## src/rtl/noc_pkg.sv

```systemverilog
// Shared NoC definitions: flit layout, port encoding and XY routing.
// The same routing function is used by the router RTL and its checkers.
package noc_pkg;

   localparam int FLIT_W    = 73;
   localparam int COORD_W   = 4;
   localparam int PAYLOAD_W = 64;
   localparam int TAIL_BIT  = 72;
   localparam int DX_HI     = 71;
   localparam int DX_LO     = 68;
   localparam int DY_HI     = 67;
   localparam int DY_LO     = 64;

   typedef enum logic [2:0] {
      LOCAL = 3'd0,
      NORTH = 3'd1,
      EAST  = 3'd2,
      SOUTH = 3'd3,
      WEST  = 3'd4
   } port_e;

   // Dimension-ordered routing: resolve X first, then Y.
   function automatic port_e xy_route(input logic [COORD_W-1:0] dest_x,
                                      input logic [COORD_W-1:0] dest_y,
                                      input logic [COORD_W-1:0] cur_x,
                                      input logic [COORD_W-1:0] cur_y);
      port_e p;
      if (dest_x > cur_x)      p = EAST;
      else if (dest_x < cur_x) p = WEST;
      else if (dest_y > cur_y) p = NORTH;
      else if (dest_y < cur_y) p = SOUTH;
      else                     p = LOCAL;
      return p;
   endfunction

endpackage

```

## src/rtl/sync_fifo.sv

```systemverilog
// Single-clock FIFO with valid/ready on both sides and an occupancy count.
// No fall-through and no full bypass: a pop never frees space in the same cycle.
module sync_fifo #(
   parameter int DEPTH = 4,
   parameter int WIDTH = 73
) (
   input  logic                       i_clk,
   input  logic                       i_arst_n,
   input  logic [WIDTH-1:0]           i_data,
   input  logic                       i_valid,
   output logic                       o_ready,
   output logic [WIDTH-1:0]           o_data,
   output logic                       o_valid,
   input  logic                       i_ready,
   output logic [$clog2(DEPTH+1)-1:0] o_count
);

   localparam int PTR_W = $clog2(DEPTH);
   localparam int CNT_W = $clog2(DEPTH+1);
   localparam logic [CNT_W-1:0] FULL_CNT = CNT_W'(DEPTH);

   logic [WIDTH-1:0] r_mem [DEPTH];
   logic [PTR_W-1:0] r_wr_ptr;
   logic [PTR_W-1:0] r_rd_ptr;
   logic [CNT_W-1:0] r_count;
   logic             w_push;
   logic             w_pop;

   assign o_ready = (r_count != FULL_CNT);
   assign o_valid = (r_count != '0);
   assign w_push  = i_valid && o_ready;
   assign w_pop   = o_valid && i_ready;
   assign o_data  = r_mem[r_rd_ptr];
   assign o_count = r_count;

   // Pointers wrap naturally since DEPTH is a power of two.
   always_ff @(posedge i_clk or negedge i_arst_n) begin
      if (!i_arst_n) begin
         r_wr_ptr <= '0;
         r_rd_ptr <= '0;
         r_count  <= '0;
      end else begin
         if (w_push) r_wr_ptr <= r_wr_ptr + PTR_W'(1);
         if (w_pop)  r_rd_ptr <= r_rd_ptr + PTR_W'(1);
         case ({w_push, w_pop})
            2'b10:   r_count <= r_count + CNT_W'(1);
            2'b01:   r_count <= r_count - CNT_W'(1);
            default: r_count <= r_count;
         endcase
      end
   end

   // Storage is not reset; stale entries are never visible while empty.
   always_ff @(posedge i_clk) begin
      if (w_push) r_mem[r_wr_ptr] <= i_data;
   end

   a_no_push_full: assert property (@(posedge i_clk) disable iff (!i_arst_n)
      !(i_valid && (r_count == FULL_CNT) && w_push));
   a_count_bound: assert property (@(posedge i_clk) disable iff (!i_arst_n)
      r_count <= FULL_CNT);

endmodule

```

## src/rtl/router_input_port.sv

```systemverilog
// Router input stage: buffers one link's flits and steers the head flit
// to the arbiter of its XY-routed output port via a one-hot request.
module router_input_port
   import noc_pkg::*;
#(
   parameter int                 DEPTH       = 4,
   parameter int                 WIDTH       = 73,
   parameter int                 NUM_OUTPUTS = 5,
   parameter logic [COORD_W-1:0] ROUTER_X    = '0,
   parameter logic [COORD_W-1:0] ROUTER_Y    = '0
) (
   input  logic                       i_clk,
   input  logic                       i_arst_n,
   input  logic [WIDTH-1:0]           i_data,
   input  logic                       i_valid,
   output logic                       o_ready,
   output logic [WIDTH-1:0]           o_data,
   output logic [NUM_OUTPUTS-1:0]     o_valid,
   input  logic [NUM_OUTPUTS-1:0]     i_ready,
   output logic [$clog2(DEPTH+1)-1:0] o_count
);

   logic [WIDTH-1:0]       w_head;
   logic                   w_head_valid;
   logic                   w_pop;
   port_e                  w_route;
   logic [NUM_OUTPUTS-1:0] w_req;

   sync_fifo #(
      .DEPTH (DEPTH),
      .WIDTH (WIDTH)
   ) u_fifo (
      .i_clk    (i_clk),
      .i_arst_n (i_arst_n),
      .i_data   (i_data),
      .i_valid  (i_valid),
      .o_ready  (o_ready),
      .o_data   (w_head),
      .o_valid  (w_head_valid),
      .i_ready  (w_pop),
      .o_count  (o_count)
   );

   assign w_route = xy_route(w_head[DX_HI:DX_LO], w_head[DY_HI:DY_LO], ROUTER_X, ROUTER_Y);

   // Only the selected arbiter's accept can pop; other i_ready bits are masked.
   always_comb begin
      w_req = '0;
      if (w_head_valid) w_req = NUM_OUTPUTS'(1) << w_route;
   end

   assign o_valid = w_req;
   assign w_pop   = |(w_req & i_ready);
   assign o_data  = w_head;

   a_onehot_valid: assert property (@(posedge i_clk) disable iff (!i_arst_n)
      $onehot0(o_valid));

endmodule

```

## config.mk

```make
export PLATFORM = asap7
export DESIGN_NAME = router_input_port
export DESIGN_NICKNAME = d
export VERILOG_FILES = /design/src/rtl/noc_pkg.sv /design/src/rtl/sync_fifo.sv /design/src/rtl/router_input_port.sv
export SDC_FILE = /design/constraint.sdc
export NUM_CORES = 1
export LEC_CHECK = 0
export BUFFER_PORTS_ARGS = -buffer_cell BUFx2_ASAP7_75t_R
export CAP_MARGIN = 30
export CORE_AREA = 2 2 23.6 23.8
export CORNER = TC
export CTS_CLUSTER_DIAMETER = 30
export DETAILED_ROUTE_END_ITERATION = 7
export DIE_AREA = 0 0 25.6 25.8
export GPL_TIMING_DRIVEN = 0
export HOLD_SLACK_MARGIN = 2.0
export PLACE_DENSITY = 0.75
export SLEW_MARGIN = 25
export SYNTH_ARGS = -nofsm -noshare
export SYNTH_HDL_FRONTEND = slang
export SYNTH_SLANG_ARGS = --single-unit
```

## constraint.sdc

```tcl
# times in ps, capacitances in fF
create_clock -name i_clk -period 325 [get_ports i_clk]
set_clock_uncertainty 10 [all_clocks]
set_input_delay 0 -clock i_clk [delete_from_list [all_inputs] [get_ports i_clk]]
set_output_delay 0 -clock i_clk [all_outputs]
set_load 1 [all_outputs]
```

Yosys cells after proc, flatten, opt, wreduce, memory -nomap -nowiden
Memory sizes are Yosys's and may differ from the RTL's.
Index checks and enable logic that the tools add are counted.
{"block": "totals", "inputBits": 81, "reg_bits": 7, "n_memories": 1, "ram_bits": 292, "output_inout_bits": 82}
{"memory": "u_fifo.r_mem", "depth": 4, "word_bits": 73, "rd": 1, "rd_clocked_by_memory_dff": 0, "write_ports": 1, "line_no": "sync_fifo.sv:22", "source": "logic [WIDTH-1:0] r_mem [DEPTH];"}
{"block": "op_classes", "bitwise": 1, "n_lt_le_gt_ge": 2, "mux": 6, "addsub": 4, "n_reduce_logical": 5, "eq_ne": 3, "n_shift": 1}
{"cell": "greater-than comparator 4 x 1 -> 1 bit (second input constant)", "n": 2}
{"cell": "one-hot mux 3 bit (2 select lines)", "n": 1}
{"cell": "AND 5 bit", "n": 1}
{"cell": "2-to-1 mux 5 bit", "n": 1}
{"cell": "OR reduction 5 bit", "n": 1}
{"cell": "<< shifter 1 x 3 -> 5 bit (first input constant)", "n": 1}
{"cell": "adder 2 x 1 -> 2 bit (second input constant)", "n": 2}
{"cell": "adder 3 x 1 -> 3 bit (second input constant)", "n": 1}
{"cell": "2-to-1 mux 1 bit", "n": 3}
{"cell": "inequality test 3 bit (second input constant)", "n": 1}
{"cell": "nonzero test 3 bit", "n": 1}
{"cell": "subtractor 3 x 1 -> 3 bit (second input constant)", "n": 1}
{"cell": "== test 2 x 1 -> 1 bit (second input constant)", "n": 1}
{"cell": "== test 2 bit (second input constant)", "n": 1}
{"cell": "logical AND 1 bit", "n": 2}
{"cell": "2-to-1 mux 2 bit", "n": 1}
{"cell": "nonzero test 2 bit", "n": 1}

Depth between registers and ports, before layout
Gate-level depths: netlist of the first run.
An unclocked memory read counts as a cell.
{"block": "depth", "ltp_word": 11, "depth_mapped": 9, "mapped_depth_nobuf": 7}

By module
From an unflattened synthesis of the first run, not the netlist that was laid out.
{"block": "unflattened", "hier_cells": 1503, "area_unflattened_um2": 200.125}
{"module": "sync_fifo", "seq_area_each_um2": 87.801, "cells_per_inst": 1486, "instances": 1, "area_per_inst_um2": 198.711}
{"module": "router_input_port", "seq_area_each_um2": 0.000, "cells_per_inst": 17, "instances": 1, "area_per_inst_um2": 1.414}

Worst setup path before layout of the first run
No wires, ideal clock.
{"block": "synth_timing", "path_type": "register to register", "start": "register u_fifo.r_rd_ptr[0]", "end": "register u_fifo.r_rd_ptr[0]", "t_arrival_ps": 321.3, "synth_period_minus_slack_ps": 350.2, "stages_incl_launch_ff": 9, "path_buffers": 2, "path_slack_ps": -25.2, "required_time_ps": 296.1, "setup_time_ps": 18.9, "cell_sequence": "DFFASRHQNx1 BUFx6f BUFx3 OA211x2 OR4x1 OR3x1 AO31x2 OR2x2 XOR2x2"}
{"block": "synth_between", "elab_chain_cells": 9}
{"item": "from (decl)", "line_no": "sync_fifo.sv:24", "source": "logic [PTR_W-1:0] r_rd_ptr;"}
{"item": "from (signal assigned)", "line_no": "sync_fifo.sv:44", "source": "if (w_pop) r_rd_ptr <= r_rd_ptr + PTR_W'(1);"}
{"item": "memory (4 x 73 bit)"}
{"item": "greater-than comparator 4 x 1 -> 1 bit", "line_no": "noc_pkg.sv:30", "source": "else if (dest_y > cur_y) p = NORTH;"}
{"item": "2-to-1 mux 1 bit", "line_no": "noc_pkg.sv:30"}
{"item": "2-to-1 mux 2 bit", "line_no": "noc_pkg.sv:28", "source": "if (dest_x > cur_x) p = EAST;"}
{"item": "<< shifter 1 x 3 -> 5 bit", "line_no": "router_input_port.sv:49", "source": "if (w_head_valid) w_req = NUM_OUTPUTS'(1) << w_route;"}
{"item": "2-to-1 mux 5 bit", "line_no": "router_input_port.sv:49"}
{"item": "AND 5 bit", "line_no": "router_input_port.sv:53", "source": "assign w_pop = |(w_req & i_ready);"}
{"item": "OR reduction 5 bit", "line_no": "router_input_port.sv:53"}
{"item": "logical AND 1 bit", "line_no": "sync_fifo.sv:32", "source": "assign w_pop = o_valid && i_ready;"}
Several ways; a longest one is shown, not always the timed one.
A chain may end at the register's enable or synchronous reset.

Worst setup path after layout of the first run
Same ends and word-level chain as after synthesis.

==> flow_summary.ini, run 1 <==
[status]
status = complete, but fails checks
violations = negative setup slack

[detailed_routing]
wl_mm = 5.05
drtAntennaViolNets = 0
vias = 15600
dr.pass1.iters = 4
viasPerCell = 6.71
drc = 0
drt_iter0_markers = 269
wire_per_inst_um = 2.17

[floorplanning]
io_pins = 163
die_area_um2 = 660
start_util_pct = 41.6
die_w_um = 25.6
die_h_um = 25.8
core_area_um2 = 465
rows = 80

[yosys]
syn_area_per_cell_um2 = 0.124
synth-seq-cells = 299
synth_seq_area_share_pct = 45.3
synth_cells = 1567
yosys_warnings = 1
ys_types = 27
synth_top_area_share_pct = 43.9
synth.most_common_cell = AO21x1
synth.top_cells.by_area = DFFHQNx1 (44%), AO21x1 (19%), NOR2x1 (16%)
synth.cell_area_um2 = 194
yosys.area.top_type = DFFHQNx1
ys_top_cells_by_count = AO21x1 (423), NOR2x1 (360), DFFHQNx1 (292)
async_flop_share_pct = 2.34
synthFlopType = DFFHQNx1

[worst_setup_path]
crit_fanout = 7
r2r-end = u_fifo.r_rd_ptr[0]$_DFFE_PN0P_
crit_start = u_fifo.r_rd_ptr[0]$_DFFE_PN0P_
worstPathRequired_ps = 386
start_kind = flip-flop
crit_type = flip-flop to flip-flop
crit_chain = BUFx6f -> BUFx6f -> NAND2x1 -> OA211x2 -> OR4x1 -> BUFx3 -> OA21x2 -> AO31x2 -> OR2x2 -> XOR2x2
reg2reg_from = u_fifo.r_rd_ptr[0]$_DFFE_PN0P_
cpPeakStageDelay_ps = 61
critPathSlowestCell = DFFASRHQNx1
cp_top_family = compound AO/OA/AOI/OAI gates
ff2ff_path_depth = 10
crit_arrival_ps = 434
crit_buf_inv = 3
cpMostUsedCell = BUFx6f
path_depth = 10
end_kind = flip-flop
worstSetupEndpoint = u_fifo.r_rd_ptr[0]$_DFFE_PN0P_
rrSetupSlack_ps = -48

[cells_and_area]
nNetsFinal = 2239
post-route-util_pct = 54.6
final_cells = 2328
diodes = 0
drive_above_1_share_pct = 38.1
area_growth_pct = 31.2
stdcell_area_um2 = 254

[timing]
layout_setup_ws_ps = -48.3
slew_viol_final = 0
tns_ps = -2774
timing.hold.ws_ps = 5.96
finalSetupViolCount = 73
max_slew_margin_pct = 79.2
min_period_ps = 373
fmax_mhz = 2680
tightest_slew_ps = 66.6
hold_violations = 0
min_period_over_period_pct = 115
rsz0062_at_grt = true

[grt]
grt_max_degree = 25
track_usage_pct = 8.79
grt_overflow = 0
grt_pass1_wl_mm = 7.64
grt_pass1_vias = 14700

[power]
cellPowerDensity_nw_per_um2 = 27600
p_leak_nw = 214
total_power_mw = 7.02
peakVddDrop_mv = 13.0

[clock_network]
clk_latency_ps = 85
htree_levels = 1
cts.sinks = 299
cts_max_path_buffers = 3
clk_pin_slew_ps = 18
clock-root-buffer = BUFx8
cts_tree = built
cts_buffers = 17

[placement]
place.gp.congestion = 0.551
port_buffers = 158
dpl-instance-area_um2 = 210
place.detailed.hpwl_mm = 3.28
dp_cells = 1892
post-place-ws_ps = -46.9

[job]
max_cap_viol_count = 0

[hold_path]
hold_class = input pin to flip-flop
## worst min-delay path by stage
stage	from	end	slack, ps	depth (start not counted)
6_report	i_ready[0]	u_fifo.r_rd_ptr[1]$_DFFE_PN0P_	6	7
5_1_grt	i_arst_n	u_fifo.o_count[2]$_DFFE_PN0P_	5	8
4_1_cts	i_ready[0]	u_fifo.r_rd_ptr[1]$_DFFE_PN0P_	4	7
3_5_place_dp	i_arst_n	u_fifo.o_count[2]$_DFFE_PN0P_	-11	1
3_3_place_gp	i_arst_n	u_fifo.o_count[2]$_DFFE_PN0P_	-11	1
2_1_floorplan	i_arst_n	u_fifo.o_count[0]$_DFFE_PN0P_	-31	0
## registers in the layout, indices dropped and copies added, names as in the netlist
name	count
u_fifo.o_count	3
u_fifo.r_mem	292
u_fifo.r_rd_ptr	2
u_fifo.r_wr_ptr	2
## logic make-up after synthesis
logic type | synth area share (%)
AOI/OAI and AO/OA | 24.6
xor gates and xnor gates | 0.519
buffers and inverters | 7.99
DFF | 45.3
other | 0.0451
and+or+nand+nor | 21.5
## layout by cell type (no fill, tap or decap), types with 10 or more instances in the layout
master | synthesis | routed
BUFx12f | 1 | 22
NOR2x1 | 360 | 350
AO21x1 | 423 | 423
OA211x2 | 83 | 83
BUFx3 | 1 | 77
BUFx6f | 1 | 23
BUFx2 | 112 | 548
NAND2x1 | 84 | 83
INVx1 | 156 | 156
BUFx4f | 0 | 16
OR2x2 | 10 | 10
NOR2x2 | 1 | 11
BUFx16f | 0 | 14
DFFHQNx1 | 292 | 292
## report_power, final
group / switching, mW / internal [mW]
clock network: 0.374 / 0.382
registers: 0.437 / 2.13
logic: 1.65 / 2.04
total: 2.46 / 4.55
## worst reg2reg max path, stage by stage (launching register included)
cell	delay (ps)
DFFASRHQNx1	61
BUFx6f	27
BUFx6f	26
NAND2x1	10
OA211x2	37
OR4x1	47
BUFx3	25
OA21x2	24
AO31x2	27
OR2x2	31
XOR2x2	34
## final cells by class
| type | instances | area (um^2) |
|---|---|---|
| clock inverters | 3 | 0.292 |
| flip-flops and latches | 299 | 87.8 |
| multi-input cells | 995 | 91.1 |
| well taps | 160 | 4.67 |
| inverters | 156 | 6.82 |
| plain buffers | 115 | 14.3 |
| repair buffers | 565 | 42.9 |
| clock buffers | 26 | 5.98 |
| tie cells | 9 | 0.394 |
| fillers | 2259 | 211 |
## repair_timing
item                                    4_1_cts  5_1_grt
gates resized for setup                      92      151
endpoints found under the hold margin       306        0
hold buffers                                384        0
setup buffers                                 9        4
pin swaps                                     8       16
gates cloned                                  0       10
endpoints found under the setup margin      359      365
## per-layer routing
| layer | vias to the layer above | global-route usage, % | wire (um) |
|---|---|---|---|
| M7 | - | 0 | 0 |
| M6 | 0 | 0 | 0 |
| M5 | 0 | 1.24 | 108 |
| M4 | 122 | 2.26 | 557 |
| M3 | 969 | 18.9 | 2510 |
| M2 | 8306 | 20.0 | 1870 |
| M1 | 6227 | - | - |
(Power assumes the default switching activity.)
==> run 2, diff against run 1 <==
ABC_AREA = 1   (was unset)
CORE_AREA = 2 2 23.5 23.7   (was 2 2 23.6 23.8)
DIE_AREA = 0 0 25.5 25.7   (was 0 0 25.6 25.8)
==> flow_summary.ini, run 2 <==
[status]
status = complete, but fails checks
violations = negative setup slack

[placement]
place.detailed.hpwl_mm = 3.20
port_buffers = 158
place.gp.congestion = 0.564
post-place-ws_ps = -62.6
dpl-instance-area_um2 = 208
dp_cells = 1766

[worst_setup_path]
critPathSlowestCell = DFFASRHQNx1
worstPathRequired_ps = 387
crit_chain = BUFx6f -> BUFx6f -> OAI21x1 -> NOR2x1 -> NOR2x2 -> NOR2x2 -> NAND2x2 -> NOR2x2 -> NAND2x2 -> INVx4 -> NOR2x2 -> XOR2x1 -> XOR2x1
cpMostUsedCell = NOR2x2
cpPeakStageDelay_ps = 79
start_kind = flip-flop
crit_fanout = 7
end_kind = flip-flop
crit_type = flip-flop to flip-flop
crit_buf_inv = 3
crit_arrival_ps = 430
cp_top_family = simple AND/OR/NAND/NOR gates

[clock_network]
clock-root-buffer = BUFx8
clk_latency_ps = 88
cts_buffers = 18
cts.sinks = 299
clk_pin_slew_ps = 17
cts_tree = built
cts_max_path_buffers = 3
htree_levels = 1

[timing]
layout_setup_ws_ps = -43.3
max_slew_margin_pct = 79.9
fmax_mhz = 2710
rsz0062_at_grt = true
min_period_over_period_pct = 113
min_period_ps = 368
tightest_slew_ps = 64.3
tns_ps = -2800
slew_viol_final = 0
hold_violations = 0
finalSetupViolCount = 168

[grt]
grt_overflow = 0
track_usage_pct = 8.58
grt_max_degree = 25
grt_pass1_wl_mm = 7.46
grt_pass1_vias = 14300

[yosys]
synth_top_area_share_pct = 44.5
synth-seq-cells = 299
synth.most_common_cell = AO21x1
syn_area_per_cell_um2 = 0.133
ys_top_cells_by_count = AO21x1 (407), DFFHQNx1 (292), NAND2x1 (218)
synth_seq_area_share_pct = 45.9
yosys.area.top_type = DFFHQNx1
yosys_warnings = 1
synthFlopType = DFFHQNx1
async_flop_share_pct = 2.34
synth.cell_area_um2 = 191
synth.top_cells.by_area = DFFHQNx1 (44%), AO21x1 (19%), NAND2x1 (10%)
synth_cells = 1443
ys_types = 30

[floorplanning]
die_w_um = 25.5
rows = 79
die_area_um2 = 655
die_h_um = 25.7
core_area_um2 = 457
start_util_pct = 41.9
io_pins = 163

[detailed_routing]
drtAntennaViolNets = 0
drc = 0
drt_iter0_markers = 263
wl_mm = 5.09
vias = 15500
dr.pass1.iters = 4
wire_per_inst_um = 2.26
viasPerCell = 6.91

[power]
p_int_mw = 4.93
peakVddDrop_mv = 12.9
p_clk_share_pct = 12.2
switchingPower_mw = 2.60
cellPowerDensity_nw_per_um2 = 28300
comb_power_share_pct = 54.8
swShare_pct = 34.5
seqPwrFrac_pct = 33.0
p_leak_nw = 242

[job]
max_cap_viol_count = 0

[cells_and_area]
nNetsFinal = 2163
largest_reg_flops = 292
n_fill_cell = 2115
final_common_cell = BUFx2
register_area_um2 = 87.8
area_growth_pct = 38.8
multi_input_area_um2 = 96.2
final_cells = 2250
diodes = 0
final_cell_mix = BUFx2 (507), AO21x1 (407), DFFHQNx1 (292)
stdcell_area_um2 = 266
top_register = u_fifo.r_mem
drive_above_1_share_pct = 46.5

[hold_path]
hold_class = input pin to flip-flop
==> run 2: path summary, 6_finish.rpt <==
check,start,endpoint,slack [ps],depth (start not counted)
max,u_fifo.r_rd_ptr[1]$_DFFE_PN0P_,u_fifo.o_count[0]$_DFFE_PN0P_,-43,13
min,i_valid,u_fifo.o_count[1]$_DFFE_PN0P_,8,7
max reg2reg,u_fifo.r_rd_ptr[1]$_DFFE_PN0P_,u_fifo.o_count[0]$_DFFE_PN0P_,-43,13
min reg2reg,u_fifo.r_mem[0][33]$_DFFE_PP_,u_fifo.r_mem[0][33]$_DFFE_PP_,55,2
max in group asynchronous,i_arst_n,u_fifo.r_rd_ptr[0]$_DFFE_PN0P_,264,9
min in group asynchronous,i_arst_n,u_fifo.o_count[0]$_DFFE_PN0P_,19,9
==> run 2: metrics by stage <==
step | util, % | hold slack [ps] | total power, mW
3_5_place_dp | 45.6 | -10.5 | 5.81
3_3_place_gp | 45.6 | -10.7 | 5.78
6_report | 58.1 | 8.11 | 7.53
5_1_grt | 58.1 | 5.39 | 7.76
2_1_floorplan | - | -31.2 | 5.10
4_1_cts | 55.1 | -48.3 | 7.12
==> run 2: cell type report <==
cell class,instances,area share (%)
tie cells,9,0.148
clock buffers,27,2.94
repair buffers,612,19.0
well taps,158,1.73
plain buffers,113,6.42
flip-flops and latches,299,33.0
inverters,14,0.313
multi-input cells,1015,36.2
clock inverters,3,0.208
==> run 2: power by group through the flow <==
stage          clock network [mW]  logic (mW)  registers [mW]
2_1_floorplan                   0        2.63            2.47
3_3_place_gp                    0        3.28            2.50
3_5_place_dp                    0        3.30            2.51
4_1_cts                     0.920        3.73            2.47
5_1_grt                     0.950        4.30            2.51
6_report                    0.918        4.12            2.48
==> run 2: logic make-up after synthesis <==
family	count (synthesis)	share of synthesized area, %
other	2	0.0457
XOR/XNOR	6	0.518
flip-flops	299	45.9
AO/OA/AOI/OAI	578	27.9
AND/OR/NAND/NOR	431	20.5
buffers and inverters	127	5.15
==> run 2: per-layer routing <==
metal  wire length [um]  up-vias  track usage, %
M1                    -     6063               -
M2                 1950     8516            20.1
M3                 2540      853            18.0
M4                  494      115            2.17
M5                  111        0            1.22
M6                    0        0               0
M7                    0        -               0
==> run 2: repair_timing <==
item / 4_1_cts / 5_1_grt
gates resized for setup: 169 / 202
hold buffers: 367 / 19
pin swaps: 43 / 44
setup buffers: 26 / 20
endpoints found under the hold margin: 306 / 15
endpoints found under the setup margin: 365 / 362
gates cloned: 6 / 18
==> run 2: worst min-delay path, stage by stage <==
cell and delay, ps:
BUFx2 15, BUFx2 17, BUFx2 17, AND2x4 20, BUFx3 20, XOR2x1 18
AOI22x1 13
==> run 3, diff against run 2 <==
CORE_AREA = 2 2 22.8 23   (was 2 2 23.5 23.7)
DIE_AREA = 0 0 24.8 25   (was 0 0 25.5 25.7)
PLACE_DENSITY = 0.78   (was 0.75)
==> flow_summary.ini, run 3 (synthesis results as in run 2) <==
[detailed_routing]
vias = 16500
drt_iter0_markers = 300
wire_per_inst_um = 2.34
drtAntennaViolNets = 0
dr.pass1.iters = 4
wl_mm = 5.60
drc = 0
viasPerCell = 6.89

[placement]
port_buffers = 158
place.detailed.hpwl_mm = 3.21
place.gp.congestion = 0.564
dpl-instance-area_um2 = 208

[clock_network]
clk_pin_slew_ps = 15
clock-root-buffer = BUFx4
cts_tree = built
htree_levels = 2
cts_buffers = 38
cts.sinks = 299
cts_max_path_buffers = 3
clk_latency_ps = 100

[worst_setup_path]
crit_arrival_ps = 440
start_kind = flip-flop
ff2ff_path_depth = 15
rrSetupSlack_ps = -45
end_kind = flip-flop
crit_fanout = 5
worstPathRequired_ps = 396
crit_type = flip-flop to flip-flop

[cells_and_area]
stdcell_area_um2 = 285
area_growth_pct = 49.0
largest_reg_flops = 292
nNetsFinal = 2297
diodes = 0
drive_above_1_share_pct = 53.8
n_fill_cell = 1829
final_common_cell = BUFx2
final_cell_mix = BUFx2 (622), AO21x1 (407), DFFHQNx1 (292)
top_register = u_fifo.r_mem

[timing]
tns_ps = -3738
rsz0062_at_grt = true
hold_violations = 0
min_period_over_period_pct = 114
finalSetupViolCount = 243
tightest_slew_ps = 53.4
slew_viol_final = 0
fmax_mhz = 2710
max_slew_margin_pct = 83.3
min_period_ps = 370
layout_setup_ws_ps = -44.6

[power]
p_leak_nw = 272
cellPowerDensity_nw_per_um2 = 27500
peakVddDrop_mv = 9.47

[grt]
grt_overflow = 0
track_usage_pct = 9.37
grt_max_degree = 12
grt_pass1_vias = 14800
grt_pass1_wl_mm = 7.62

[hold_path]
hold_class = input pin to asynchronous set/reset pin

[job]
max_cap_viol_count = 0

[floorplanning]
die_area_um2 = 620
io_pins = 163
core_area_um2 = 431
die_h_um = 25
die_w_um = 24.8
start_util_pct = 44.4
rows = 77

[status]
violations = negative setup slack
status = complete, but fails checks
==> run 3: changes by cell type in the layout (fill, tap and decap cells not counted), moves of 2 or more <==
cell	delta
NOR2x2	-11
NAND2x2	+93
BUFx8	+35
BUFx6f	+4
BUFx2	+115
BUFx16f	-16
BUFx4	+4
INVx8	+2
NAND2x1	-93
NOR2x1	+11
BUFx24	-2
BUFx12f	+26
BUFx3	-20
BUFx4f	+2
==> run 3: final cells by class <==
class                           count  area, um^2  area share (%)
Multi-Input combinational cell   1015         101            35.4
Sequential cell                   299        87.8            30.8
Timing Repair Buffer              729        62.8            22.0
Buffer                            110        18.2            6.38
Clock buffer                       61        9.32            3.26
Tap cell                          154        4.49            1.57
Inverter                           14       0.933           0.327
Clock inverter                      2       0.423           0.148
Tie cell                            9       0.394           0.138
==> run 3: worst paths after layout <==
kind / end / startpoint
worst max-delay path: u_fifo.o_count[1]$_DFFE_PN0P_ / u_fifo.r_rd_ptr[1]$_DFFE_PN0P_
worst min-delay path: u_fifo.o_count[0]$_DFFE_PN0P_ / i_arst_n
worst max register to register: u_fifo.o_count[1]$_DFFE_PN0P_ / u_fifo.r_rd_ptr[1]$_DFFE_PN0P_
worst min register to register: u_fifo.r_mem[1][11]$_DFFE_PP_ / u_fifo.r_mem[1][11]$_DFFE_PP_
max in group asynchronous: u_fifo.r_rd_ptr[1]$_DFFE_PN0P_ / i_arst_n
min in group i_clk: u_fifo.o_count[2]$_DFFE_PN0P_ / i_ready[1]
==> run 3: critical path, cell delays in order, from the launching register on <==
cell and delay [ps]:
DFFASRHQNx1 62, BUFx3 28, INVx4 12, BUFx3 23, OAI21x1 13, NOR2x1 22, NOR2x2 18, NOR2x2 19
NAND3x2 16, NOR2x2 16, NAND2x2 14, INVx4 10, NOR2x2 18, XOR2x1 32, BUFx3 22, AOI22x1 13
==> run 3: what timing repair did <==
item,in CTS,in global routing
hold endpoints to repair,306,83
setup buffers,20,40
hold buffers,373,103
endpoints found under the setup margin,370,365
gates cloned,1,34
pin swaps,11,57
gates resized for setup,95,435
==> run 3: where the power goes <==
group          switching [mW]  internal (mW)  leakage [nW]  total (mW)
clock                   0.398          0.541          12.7       0.939
combinational            1.89           2.46           191        4.35
sequential              0.453           2.09          67.8        2.55
==> run 3: routing by layer <==
layer	wire [um]	up-vias	track usage (%)
M7	0	-	0
M6	0	0	0
M5	156	0	1.80
M4	622	167	3.16
M3	2910	1098	20.0
M2	1910	8882	20.4
M1	-	6344	-
==> run 3: stage by stage <==
step / utilization [%] / total power [mW] / std cells / setup WS, ps / hold slack, ps
2_1_floorplan: - / 5.10 / 1450 / -39.2 / -31.2
3_3_place_gp: 48.3 / 5.77 / 1762 / -59.9 / -11.2
3_5_place_dp: 48.3 / 5.80 / 1762 / -65.4 / -10.9
4_1_cts: 58.1 / 7.00 / 2219 / -43.9 / -84.3
5_1_grt: 66.2 / 8.08 / 2393 / -57.1 / 6.34
6_report: 66.2 / 7.84 / 2393 / -44.6 / 9.93
